==> src/rtl/fetch_unit.sv <==
// -----------------------------------------------------------------------------
// fetch_unit -- IF stage of the RV32I pipeline.
//
// Owns the fetch PC and issues in-order word fetches to instruction memory.
// Returned words go into a small instruction buffer. The head of that buffer
// feeds the IF/ID register (instr_decode / pc_decode) for decode and control.
// A redirect (flush_if, with the target picked by pc_sel) retargets the PC and
// clears the buffer. Responses to requests already in flight are counted and
// discarded as they come back.
//
// Ports
//   clk, rst              single rising-edge clock, synchronous active-high reset
//   pc_sel                next-PC source: FOUR / BRANCH / JAL / JALR
//   br_target             branch target from decode
//   jal_target            JAL target from decode
//   jalr_target           JALR target from decode (low two bits are cleared here)
//   stall_if              hold the IF/ID register and the buffer head
//   flush_if              redirect to the target selected by pc_sel
//   imem_req_valid/ready  fetch request handshake
//   imem_req_addr         word-aligned fetch address
//   imem_rsp_valid/data   in-order response word
//   instr_decode          IF/ID instruction (NOP_INSTR when no instruction)
//   pc_decode             PC of instr_decode
//   instr_valid_decode    instr_decode is a real fetched word
// -----------------------------------------------------------------------------
`ifndef PC_SEL_WIDTH
`define PC_SEL_WIDTH 2
`endif
`ifndef PC_SEL_FOUR
`define PC_SEL_FOUR 2'd0
`endif
`ifndef PC_SEL_BRANCH
`define PC_SEL_BRANCH 2'd1
`endif
`ifndef PC_SEL_JAL
`define PC_SEL_JAL 2'd2
`endif
`ifndef PC_SEL_JALR
`define PC_SEL_JALR 2'd3
`endif

module fetch_unit #(
    parameter logic [31:0] RESET_PC  = 32'h0000_0000,
    parameter int          BUF_DEPTH = 2,
    parameter logic [31:0] NOP_INSTR = 32'h0000_0013
) (
    input  logic                     clk,
    input  logic                     rst,
    input  logic [`PC_SEL_WIDTH-1:0] pc_sel,
    input  logic [31:0]              br_target,
    input  logic [31:0]              jal_target,
    input  logic [31:0]              jalr_target,
    input  logic                     stall_if,
    input  logic                     flush_if,
    output logic                     imem_req_valid,
    input  logic                     imem_req_ready,
    output logic [31:0]              imem_req_addr,
    input  logic                     imem_rsp_valid,
    input  logic [31:0]              imem_rsp_data,
    output logic [31:0]              instr_decode,
    output logic [31:0]              pc_decode,
    output logic                     instr_valid_decode
);

    localparam int PW = (BUF_DEPTH > 1) ? $clog2(BUF_DEPTH) : 1;
    localparam int CW = $clog2(BUF_DEPTH + 1);
    localparam logic [CW:0]   DEPTH_W  = (CW+1)'(BUF_DEPTH);
    localparam logic [PW-1:0] LAST_IDX = PW'(BUF_DEPTH - 1);

    function automatic logic [PW-1:0] ptr_inc(input logic [PW-1:0] p);
        return (p == LAST_IDX) ? '0 : p + 1'b1;
    endfunction

    // Control state
    logic [31:0]   fetch_pc;
    logic [CW-1:0] outstanding;
    logic [CW-1:0] drop_cnt;
    logic [CW-1:0] buf_count;
    logic [PW-1:0] buf_wr;
    logic [PW-1:0] buf_rd;
    logic [PW-1:0] pcq_wr;
    logic [PW-1:0] pcq_rd;

    // Storage: PCs of live (non-dropped) requests, and the instruction buffer
    logic [31:0] pcq_mem   [BUF_DEPTH];
    logic [31:0] buf_instr [BUF_DEPTH];
    logic [31:0] buf_pc    [BUF_DEPTH];

    logic          take_redirect;
    logic [31:0]   target_raw;
    logic [31:0]   redirect_target;
    logic          buf_pop;
    logic          buf_push;
    logic          req_fire;
    logic          rsp_drop;
    logic [CW:0]   inflight;
    logic [CW-1:0] outstanding_next;

    // Stall wins over flush: the branch resolves again once the stall lifts.
    // pc_sel=FOUR together with flush_if is not a legal redirect and is ignored.
    assign take_redirect = flush_if && !stall_if && (pc_sel != `PC_SEL_FOUR);

    always_comb begin
        target_raw = jal_target;
        case (pc_sel)
            `PC_SEL_BRANCH: target_raw = br_target;
            `PC_SEL_JAL:    target_raw = jal_target;
            `PC_SEL_JALR:   target_raw = jalr_target;
            default:        target_raw = jal_target;
        endcase
    end

    assign redirect_target = target_raw & ~32'h3;

    assign buf_pop  = !stall_if && !take_redirect && (buf_count != '0);
    assign rsp_drop = imem_rsp_valid && (drop_cnt != '0);
    assign buf_push = imem_rsp_valid && (drop_cnt == '0) && !take_redirect;

    // Occupancy counts the entry leaving the buffer this cycle. A new request's
    // word can come back no earlier than next cycle, so that slot is free by
    // then. This keeps one instruction per cycle with a 1-cycle memory.
    assign inflight = {1'b0, buf_count} - (CW+1)'(buf_pop) + {1'b0, outstanding};

    assign imem_req_valid = !rst && !take_redirect && (inflight < DEPTH_W);
    assign imem_req_addr  = fetch_pc;
    assign req_fire       = imem_req_valid && imem_req_ready;

    assign outstanding_next = outstanding + CW'(req_fire) - CW'(imem_rsp_valid);

    // Control and IF/ID register
    always_ff @(posedge clk) begin
        if (rst) begin
            fetch_pc           <= RESET_PC;
            outstanding        <= '0;
            drop_cnt           <= '0;
            buf_count          <= '0;
            buf_wr             <= '0;
            buf_rd             <= '0;
            pcq_wr             <= '0;
            pcq_rd             <= '0;
            instr_decode       <= NOP_INSTR;
            pc_decode          <= RESET_PC;
            instr_valid_decode <= 1'b0;
        end else begin
            outstanding <= outstanding_next;
            if (take_redirect) begin
                // Every request still in flight is discarded as it returns.
                // This includes a response that arrives in this same cycle.
                fetch_pc           <= redirect_target;
                drop_cnt           <= outstanding - CW'(imem_rsp_valid);
                buf_count          <= '0;
                buf_wr             <= '0;
                buf_rd             <= '0;
                pcq_wr             <= '0;
                pcq_rd             <= '0;
                instr_decode       <= NOP_INSTR;
                instr_valid_decode <= 1'b0;
            end else begin
                if (req_fire) begin
                    fetch_pc <= fetch_pc + 32'd4;
                    pcq_wr   <= ptr_inc(pcq_wr);
                end
                if (rsp_drop) begin
                    drop_cnt <= drop_cnt - 1'b1;
                end
                if (buf_push) begin
                    pcq_rd <= ptr_inc(pcq_rd);
                    buf_wr <= ptr_inc(buf_wr);
                end
                if (buf_pop) begin
                    buf_rd <= ptr_inc(buf_rd);
                end
                buf_count <= buf_count + CW'(buf_push) - CW'(buf_pop);
                if (!stall_if) begin
                    if (buf_count != '0) begin
                        instr_decode       <= buf_instr[buf_rd];
                        pc_decode          <= buf_pc[buf_rd];
                        instr_valid_decode <= 1'b1;
                    end else begin
                        instr_decode       <= NOP_INSTR;
                        instr_valid_decode <= 1'b0;
                    end
                end
            end
        end
    end

    // Data storage (unreset; guarded by the control pointers above)
    always_ff @(posedge clk) begin
        if (req_fire) begin
            pcq_mem[pcq_wr] <= fetch_pc;
        end
        if (buf_push) begin
            buf_instr[buf_wr] <= imem_rsp_data;
            buf_pc[buf_wr]    <= pcq_mem[pcq_rd];
        end
    end

endmodule

==> config.mk <==
export PLATFORM = ihp-sg13g2
export DESIGN_NAME = fetch_unit
export DESIGN_NICKNAME = d
export VERILOG_FILES = /design/src/rtl/fetch_unit.sv
export SDC_FILE = /design/constraint.sdc
export NUM_CORES = 1
export LEC_CHECK = 0
export BUFFER_PORTS_ARGS = -buffer_cell sg13g2_buf_2
export CAP_MARGIN = 0
export CORE_ASPECT_RATIO = 1.1
export CORE_MARGIN = 30
export CORE_UTILIZATION = 48
export DETAILED_ROUTE_END_ITERATION = 10
export PLACE_DENSITY = 0.71
export SLEW_MARGIN = 20
export SYNTH_ARGS = -nofsm -noshare
export SYNTH_HDL_FRONTEND = slang
export SYNTH_SLANG_ARGS = --single-unit
==> constraint.sdc <==
create_clock -name clk -period 1.8 [get_ports clk]
set_input_delay 0.09 -clock clk [delete_from_list [all_inputs] [get_ports clk]]
set_output_delay 0.09 -clock clk [all_outputs]
set_load 0.1 [all_outputs]
Word-level counts from Yosys, hierarchy flattened
Memories as Yosys holds them, arrays and structs flattened. A register that Yosys moved wholly into a read port is not among the register bits.
Index checks and enable logic that the tools add are counted.
{"block": "totals", "out_inout_bits": 98, "wordCells": 72, "input_bits": 136, "memories": 3, "reg_bits": 75, "ramBits": 192}
{"block": "op_classes", "n_addsub": 13, "magnitude_cmp": 1, "reduce_logical": 21, "mux": 19, "bitwise_logic": 2, "n_eq_ne": 2}
{"memory": "buf_instr", "depth": 2, "width": 32, "read_ports": 1, "rd_ports_with_merged_regs": 1, "wr": 1, "line": "86", "text": "logic [31:0] buf_instr [BUF_DEPTH];"}
{"memory": "buf_pc", "depth": 2, "width": 32, "read_ports": 1, "rd_ports_with_merged_regs": 1, "wr": 1, "line": "87", "text": "logic [31:0] buf_pc [BUF_DEPTH];"}
{"memory": "pcq_mem", "depth": 2, "width": 32, "read_ports": 1, "rd_ports_with_merged_regs": 1, "wr": 1, "line": "85", "text": "logic [31:0] pcq_mem [BUF_DEPTH];"}
{"operator": "32-bit two-way mux", "n": 3}
{"operator": "32-bit one-hot mux with 2 select lines", "n": 1}
{"operator": "32-bit by 3-bit adder with 32-bit output, second input constant", "n": 1}
{"operator": "1-bit two-way mux", "n": 13}
{"operator": "1-bit logical AND", "n": 10}
{"operator": "2-bit nonzero test", "n": 5}
{"operator": "2-bit by 1-bit subtractor with 2-bit output", "n": 3}
{"operator": "1-bit adder, second input constant", "n": 4}
{"operator": "2-bit by 1-bit adder with 2-bit output", "n": 2}
{"operator": "2-bit two-way mux", "n": 2}
{"operator": "3-bit by 2-bit adder with 3-bit output", "n": 1}
{"operator": "1-bit logical NOT", "n": 3}
{"operator": "3-bit by 2-bit < comparator with 1-bit output, second input constant", "n": 1}
{"operator": "3-bit AND reduction", "n": 1}
{"operator": "2-bit by 1-bit subtractor with 3-bit output", "n": 1}
{"operator": "2-bit by 1-bit == test with 1-bit output, second input constant", "n": 1}
{"operator": "2-bit == test, second input constant", "n": 1}
{"operator": "2-bit logical NOT", "n": 1}
{"operator": "1-bit NOT", "n": 2}
{"operator": "2-bit OR reduction", "n": 1}
{"operator": "2-bit by 1-bit subtractor with 2-bit output, second input constant", "n": 1}

Logic depth before layout (Yosys ltp)
Gate-level depths: netlist of run 1.
{"block": "logic_depth", "word_depth": 13, "ltp_mapped": 10, "mapped_depth_nobuf": 6}

Worst setup path after synthesis of run 1
OpenSTA, ideal clock, no wires.
{"block": "synth_path", "path_kind": "register to register", "startpoint": "reg fetch_pc[8] (netlist: imem_req_addr[8])", "endpoint": "reg fetch_pc[22] (netlist: imem_req_addr[22])", "path_buffers": 3, "setup_time_ps": 124, "required_ps": 1676, "arrival_time_ps": 1692, "path_slack_ps": -15, "period_less_slack_ps": 1815, "path_stages_with_launch": 10, "path_cell_list": "dfrbpq_1 buf_2 nand4_1 buf_4 nor4_2 nand4_1 buf_2 nor4_2 mux2_1 a21oi_1"}
{"block": "synth_via", "elab_chain_len": 3}
{"item": "from (decl)", "line": "75", "text": "logic [31:0] fetch_pc;"}
{"item": "from (signal assigned)", "line": "149", "text": "fetch_pc <= redirect_target;"}
{"item": "from (signal assigned)", "line": "160", "text": "fetch_pc <= fetch_pc + 32'd4;"}
{"item": "32-bit by 3-bit adder with 32-bit output", "line": "160"}
{"item": "32-bit two-way mux", "line": "159", "text": "if (req_fire) begin"}
{"item": "32-bit two-way mux", "line": "146", "text": "if (take_redirect) begin"}
No other way between the ends. The select of a mux whose other input is x is not followed.
A chain may end at the register's enable or synchronous reset.

Final worst setup path of run 1
{"block": "layout_path", "startpoint": "reg fetch_pc[9] (netlist: imem_req_addr[9])", "endpoint": "reg fetch_pc[31] (netlist: imem_req_addr[31])"}
The elaborated chain is that of the path after synthesis.

==> results of run 1 <==
[final cells by class]
type	instances	area share
tie cells	293	0.0669
multi-input cells	899	0.300
repair buffers	414	0.119
flip-flops and latches	289	0.445
inverters	15	0.00257
clock buffers	50	0.0652
clock inverters	1	0.000171
[cell families (layout without fill, tap and decap cells)]
kind of cell / count (synthesis) / after routing
and+or+nand+nor: 418 / 418
muxes: 151 / 151
xor gates and xnor gates: 28 / 28
DFF: 289 / 289
other: 2 / 293
buffers and inverters: 129 / 480
AOI/OAI and AO/OA: 302 / 302
[flip-flops by register name (all words and copies together) (netlist names), named ones only]
| register | count |
|---|---|
| pcq_rd | 1 |
| buf_wr | 1 |
| pc_decode | 30 |
| imem_req_addr | 30 |
| outstanding | 2 |
| buf_instr | 64 |
| pcq_mem | 60 |
| buf_rd | 1 |
| pcq_wr | 1 |
| drop_cnt | 2 |
| buf_count | 2 |
| buf_pc | 60 |
| instr_valid_decode | 1 |
| instr_decode | 32 |
[metrics by stage]
| stage | hold WS [ns] | setup WS [ns] | power [W] |
|---|---|---|---|
| after global placement | 0.272 | 0.229 | 0.0131 |
| final | 0.0410 | 0.158 | 0.0187 |
| after floorplan | 0.176 | 0.00572 | 0.0125 |
| after CTS | 0.0132 | 0.155 | 0.0188 |
| after detailed placement | 0.276 | 0.192 | 0.0132 |
| after global routing | 0.0168 | 0.00534 | 0.0194 |
[what timing repair did]
| item | in CTS | in global routing |
|---|---|---|
| endpoints found under the setup margin | 0 | 1 |
| hold buffers | 33 | 0 |
| hold endpoints to repair | 66 | 0 |
| setup buffers | 0 | 2 |
[report_power, final]
| group | total [W] | switching, W | internal, W |
|---|---|---|---|
| clock | 0.00552 | 0.00186 | 0.00366 |
| combinational | 0.00249 | 0.00137 | 0.00111 |
| sequential | 0.0107 | 0.000437 | 0.0103 |
[final timing paths]
path / start / endpoint / slack (ns) / cells past startpoint
max: imem_req_addr[9]$_SDFFE_PP0P_ / imem_req_addr[31]$_SDFFE_PP0P_ / 0.16 / 7
max reg2reg: imem_req_addr[9]$_SDFFE_PP0P_ / imem_req_addr[31]$_SDFFE_PP0P_ / 0.16 / 7
min reg2reg: buf_pc[1][12]$_DFFE_PP_ / buf_pc[1][12]$_DFFE_PP_ / 0.28 / 2
min: jal_target[4] / imem_req_addr[4]$_SDFFE_PP0P_ / 0.04 / 5
[per-layer routing]
metal   vias up  track usage
Metal5        -            0
Metal4        0     0.000623
Metal1     5748            -
Metal3       90        0.138
Metal2     4390        0.184
[cell usage in the layout (no fill, tap or decap), types with 5 or more instances in the layout]
cell,n
buf_8,11
mux2_1,151
and2_1,6
a22oi_1,32
a21oi_1,179
nor4_1,7
nand2_1,67
tiehi,289
dlygate4sd3_1,33
nor2b_1,79
buf_1,141
nand2b_1,23
dfrbpq_1,288
buf_2,233
buf_4,5
o21ai_1,82
buf_16,41
nor3_1,12
nand3_1,16
nor2_1,173
inv_1,16
nor4_2,8
nand4_1,6
xnor2_1,23
xor2_1,5
[worst reg2reg max path: stages (launching register included)]
cell and delay (ns):
dfrbpq_1 0.24, nand4_1 0.24, nor4_1 0.19, buf_1 0.16
nand4_1 0.22, nor4_1 0.24, xnor2_1 0.14, o21ai_1 0.07
==> flow_metrics.tcl, run 1 <==
set metrics [dict create \
    finalCritPeriodShare 0.912 \
    slew_viol_final 0 \
    portBuffers 223 \
    tightestPinTransition_ns 0.369 \
    cts_root_buf "buf_8" \
    cellLeakagePower_nw 1390 \
    htreeDepth 3 \
    core_um2 50600 \
    stdcell_count 1961 \
    tritoncts "done" \
    ir_drop_mv 6.23 \
    num_io_pins 234 \
    worstPathMaxFanout 6 \
    cts_sinks 289 \
    die-width_um 277 \
    firstDrtPassIters 5 \
    place.gp.congestion 0.595 \
    ant_nets 0 \
    drc_errors 0 \
    post-route-min-period_ns 1.64 \
    drt_iter0_drc 403 \
    wire_per_inst_um 25.8 \
    setup_viol 0 \
    fillers 2513 \
    yosys.area.top_type "dfrbpq_1" \
    fin_setup_tns_ns 0 \
    start_util 0.489 \
    die_h_um 298 \
    cap_viol_max_count 0 \
    grt_overflow_total 0 \
    synth_comb_area_leader "simple AND/OR/NAND/NOR gates" \
    crit_path_max_incr_delay_ns 0.24 \
    fp.dieArea_um2 82500 \
    seq_area_frac_synth 0.571 \
    grt_usage 0.0797 \
    place_inst 1875 \
    syn_area_per_cell_um2 18.8 \
    critPathTopFamily "simple AND/OR/NAND/NOR gates" \
    grt_max_degree 9 \
    final_nets 2094 \
    netlist_area_um2 24800 \
    top_layer "Metal4" \
    placed_area_um2 29200 \
    ys_seq_elements 289 \
    rsz0062_at_grt "false" \
    crit_path_start_kind "flip-flop" \
    cp_num_buf_inv 1 \
    avgViaCountPerCell 5.22 \
    synth.distinct_cells 34 \
    drv_fanout 0 \
    metal4_length_um 632 \
    antenna_found_initial 0 \
    cp.required_ns 1.98 \
    synth_area_leaders "dfrbpq_1 57%, mux2_1 11%, a21oi_1 6.6%" \
    finalHoldViolCount 0 \
    wl_metal3_mm 24.3 \
    maxSlewHeadroom 0.853 \
    crit_chain "nand4_1, nor4_1, buf_1, nand4_1, nor4_1, xnor2_1, o21ai_1" \
    ys_top_cells_by_count "289 x dfrbpq_1, 179 x a21oi_1, 173 x nor2_1" \
    clk_path_buf_depth 3 \
    cts_buffers 46 \
    wirelength_mm 50.5 \
    dp_hpwl_mm 40.1 \
    synth_top_cell_area_share 0.571 \
    wl_metal2_mm 25.6 \
    antenna_cells 0 \
    synth_compound_area_frac 0.115 \
    crit_path_end_kind "flip-flop" \
    drive_gt1_frac 0.156 \
    yosys.area_share.simple 0.144 \
    postLayoutCellArea_um2 31800 \
    max_freq_mhz 609 \
    multi_input_area_um2 9550 \
    post_cts_resized 0 \
    area_growth_pct 28.3 \
    hp-class "input pin to flip-flop" \
    regArea_um2 14200 \
    synth_flop_cell "dfrbpq_1" \
    finClkSkew_ns 0.00524 \
    cts.clk_slew.worst_paths_ns 0.02 \
    worst_skew_pair.late_latency_ns 0.31 \
    taps 0 \
    grt_pass1_wl_mm 77.2 \
    synth_xor_xnor_area_share 0.0164 \
    arrival_ns 1.82 \
    via_count 10200 \
    fin_util 0.628 \
    grt_pass1_vias 11200 \
    outcome "completed" \
    muxShareOfSynthArea 0.111 \
    synth.most_common_cell "dfrbpq_1" \
    yosysWarnings 1 \
    critPathSlowestCell "dfrbpq_1" \
    crit_type "flip-flop to flip-flop" \
    rows 62 \
    p_per_area_nw_per_um2 589 \
    synthCells 1319 \
]
No activity file was read; power rests on OpenSTA's default activity.
==> inputs of run 2 (changes only) <==
--- a/config.mk
+++ b/config.mk
@@ -9,9 +9,8 @@
 export CAP_MARGIN = 0
 export CORE_ASPECT_RATIO = 1.1
 export CORE_MARGIN = 30
-export CORE_UTILIZATION = 48
+export CORE_UTILIZATION = 25
 export DETAILED_ROUTE_END_ITERATION = 10
-export PLACE_DENSITY = 0.71
 export SLEW_MARGIN = 20
 export SYNTH_ARGS = -nofsm -noshare
 export SYNTH_HDL_FRONTEND = slang
==> run 2 against run 1 <==
Effect of this change:
- largest power group unchanged
- routed wire length rose by 11%
- worst hold slack worse by 0.015 ns
- sequential power is essentially flat
- core utilization decreased by 30 points
- final cell count did not move
- clock skew up 0.0057 ns
- total power grew 2.9%
- critical path type unchanged
- combinational power up 2%
- flip-flop and latch count stayed put
- count of clock-buffer cells in the layout unchanged
==> flow_metrics.tcl, run 2 (synthesis results as in run 1) <==
set metrics [dict create \
    top_layer "Metal5" \
    cp_num_buf_inv 1 \
    r2r_start "imem_req_addr[12]$_SDFFE_PP0P_" \
    start_util 0.252 \
    cts_root_buf "buf_16" \
    cp.required_ns 1.94 \
    portBuffers 223 \
    avgViaCountPerCell 5.34 \
    grt_overflow_total 0 \
    p_per_area_nw_per_um2 601 \
    worstPathMaxFanout 7 \
    fin_util 0.326 \
    crit_path_max_incr_delay_ns 0.27 \
    dp_hpwl_mm 46.0 \
    antenna_cells 0 \
    hp-class "input pin to flip-flop" \
    largest_registers "buf_instr: 64 flops, buf_pc: 60 flops, pcq_mem: 60 flops" \
    area_growth_pct 29.4 \
    placed_area_um2 29200 \
    crit_start "imem_req_addr[12]$_SDFFE_PP0P_" \
    crit_path_end_kind "flip-flop" \
    final_nets 2094 \
    crit_top_cell "nor4_2" \
    cts_buffers 46 \
    p_sw_w 0.00381 \
    post_cts_resized 0 \
    cap_viol_max_count 0 \
    drt_iter0_drc 427 \
    num_io_pins 234 \
    wire_per_inst_um 28.7 \
    die_h_um 390 \
    crit_type "flip-flop to flip-flop" \
    p_total_w 0.0193 \
    tritoncts "done" \
    slew_viol_final 0 \
    cts.clk_slew.worst_paths_ns 0.02 \
    htreeDepth 3 \
    critPathSlowestCell "dfrbpq_1" \
    maxSlewHeadroom 0.843 \
    finalCritPeriodShare 0.911 \
    core_um2 98500 \
    combPwrFrac 0.132 \
    taps 0 \
    critPathTopFamily "simple AND/OR/NAND/NOR gates" \
    drc_errors 0 \
    crit_path_start_kind "flip-flop" \
    via_count 10500 \
    grt_pass1_vias 11300 \
    drive_gt1_frac 0.164 \
    firstDrtPassIters 5 \
    clk_path_buf_depth 3 \
    ir_drop_mv 6.88 \
    cts_sinks 289 \
    place.gp.congestion 0.566 \
    wl_metal2_mm 27.6 \
    crit_chain "nand3_1, nor4_2, nand4_1, buf_1, nor4_2, mux2_1, a21oi_1" \
    wl_metal3_mm 28.0 \
    fin_setup_tns_ns 0 \
    outcome "completed" \
    intPower_w 0.0155 \
    die-width_um 360 \
    finClkSkew_ns 0.0109 \
    grt_usage 0.0514 \
    wirelength_mm 56.2 \
    tightestPinTransition_ns 0.393 \
    largest-register "buf_instr" \
    grt_pass1_wl_mm 83.7 \
    drv_fanout 0 \
    setup_viol 0 \
    swShare 0.198 \
    holdCritStartpoint "rst" \
    metal4_length_um 637 \
    layout_common_cells "289 x tiehi, 288 x dfrbpq_1, 246 x buf_2" \
    max_freq_mhz 610 \
    largest_reg_flops 64 \
    p_clk_frac 0.311 \
    cellLeakagePower_nw 4340 \
    rows 87 \
    antenna_found_initial 1 \
    postLayoutCellArea_um2 32100 \
    arrival_ns 1.78 \
    finalHoldViolCount 0 \
    rsz0062_at_grt "false" \
    post-route-min-period_ns 1.64 \
    worst_skew_pair.late_latency_ns 0.28 \
    fp.dieArea_um2 141000 \
    layout_commonest_cell "tiehi" \
    ant_nets 0 \
    grt_max_degree 9 \
    power_frac_seq 0.557 \
]
==> run 2: cell types whose count changed in the layout (fill, tap and decap cells not counted) <==
cell and change:
buf_16 +10, buf_4 +3, buf_2 +13, buf_8 -9
buf_1 -17
==> run 2: per-stage QoR <==
stage	instances	hold WS (ns)	setup WS, ns
floorplan	1610	0.176	0.00572
global placement	1875	0.272	0.220
detailed placement	1875	0.276	0.186
CTS	1959	0.0141	0.157
global route	1961	0.0169	0.00381
finish	1961	0.0256	0.161
==> run 2: path summary, 6_finish.rpt <==
path / cells after the start / endpoint / slack [ns]
min: 2 / pc_decode[17]$_SDFFE_PP0P_ / 0.03
min reg2reg: 2 / buf_pc[1][21]$_DFFE_PP_ / 0.28
max reg2reg: 7 / imem_req_addr[22]$_SDFFE_PP0P_ / 0.16
max: 7 / imem_req_addr[22]$_SDFFE_PP0P_ / 0.16
==> run 2: repair_timing <==
action,CTS,global route
endpoints found under the setup margin,0,1
setup buffers,0,2
hold buffers,33,0
hold endpoints to repair,58,0
==> run 2: area by class of cell <==
type	instances	area, um2
fill	6393	66400
sequential	289	14200
multi-input combinational	899	9550
timing repair buffer	414	3880
clock buffer	50	2270
tie	293	2130
inverter	15	81.6
clock inverter	1	5.44
==> run 2: power by group through the flow <==
stage	Sequential, W	Combinational, W	Clock (W)
2_1_floorplan	0.0110	0.00150	0
3_5_place_dp	0.0108	0.00251	0
4_1_cts	0.0107	0.00257	0.00608
5_1_grt	0.0108	0.00281	0.00631
3_3_place_gp	0.0108	0.00245	0
6_report	0.0107	0.00255	0.00600
==> run 2: routing by layer <==
metal,vias to the layer above,global-route usage
Metal5,-,0
Metal3,106,0.0924
Metal2,4621,0.115
Metal4,2,0.000238
Metal1,5745,-
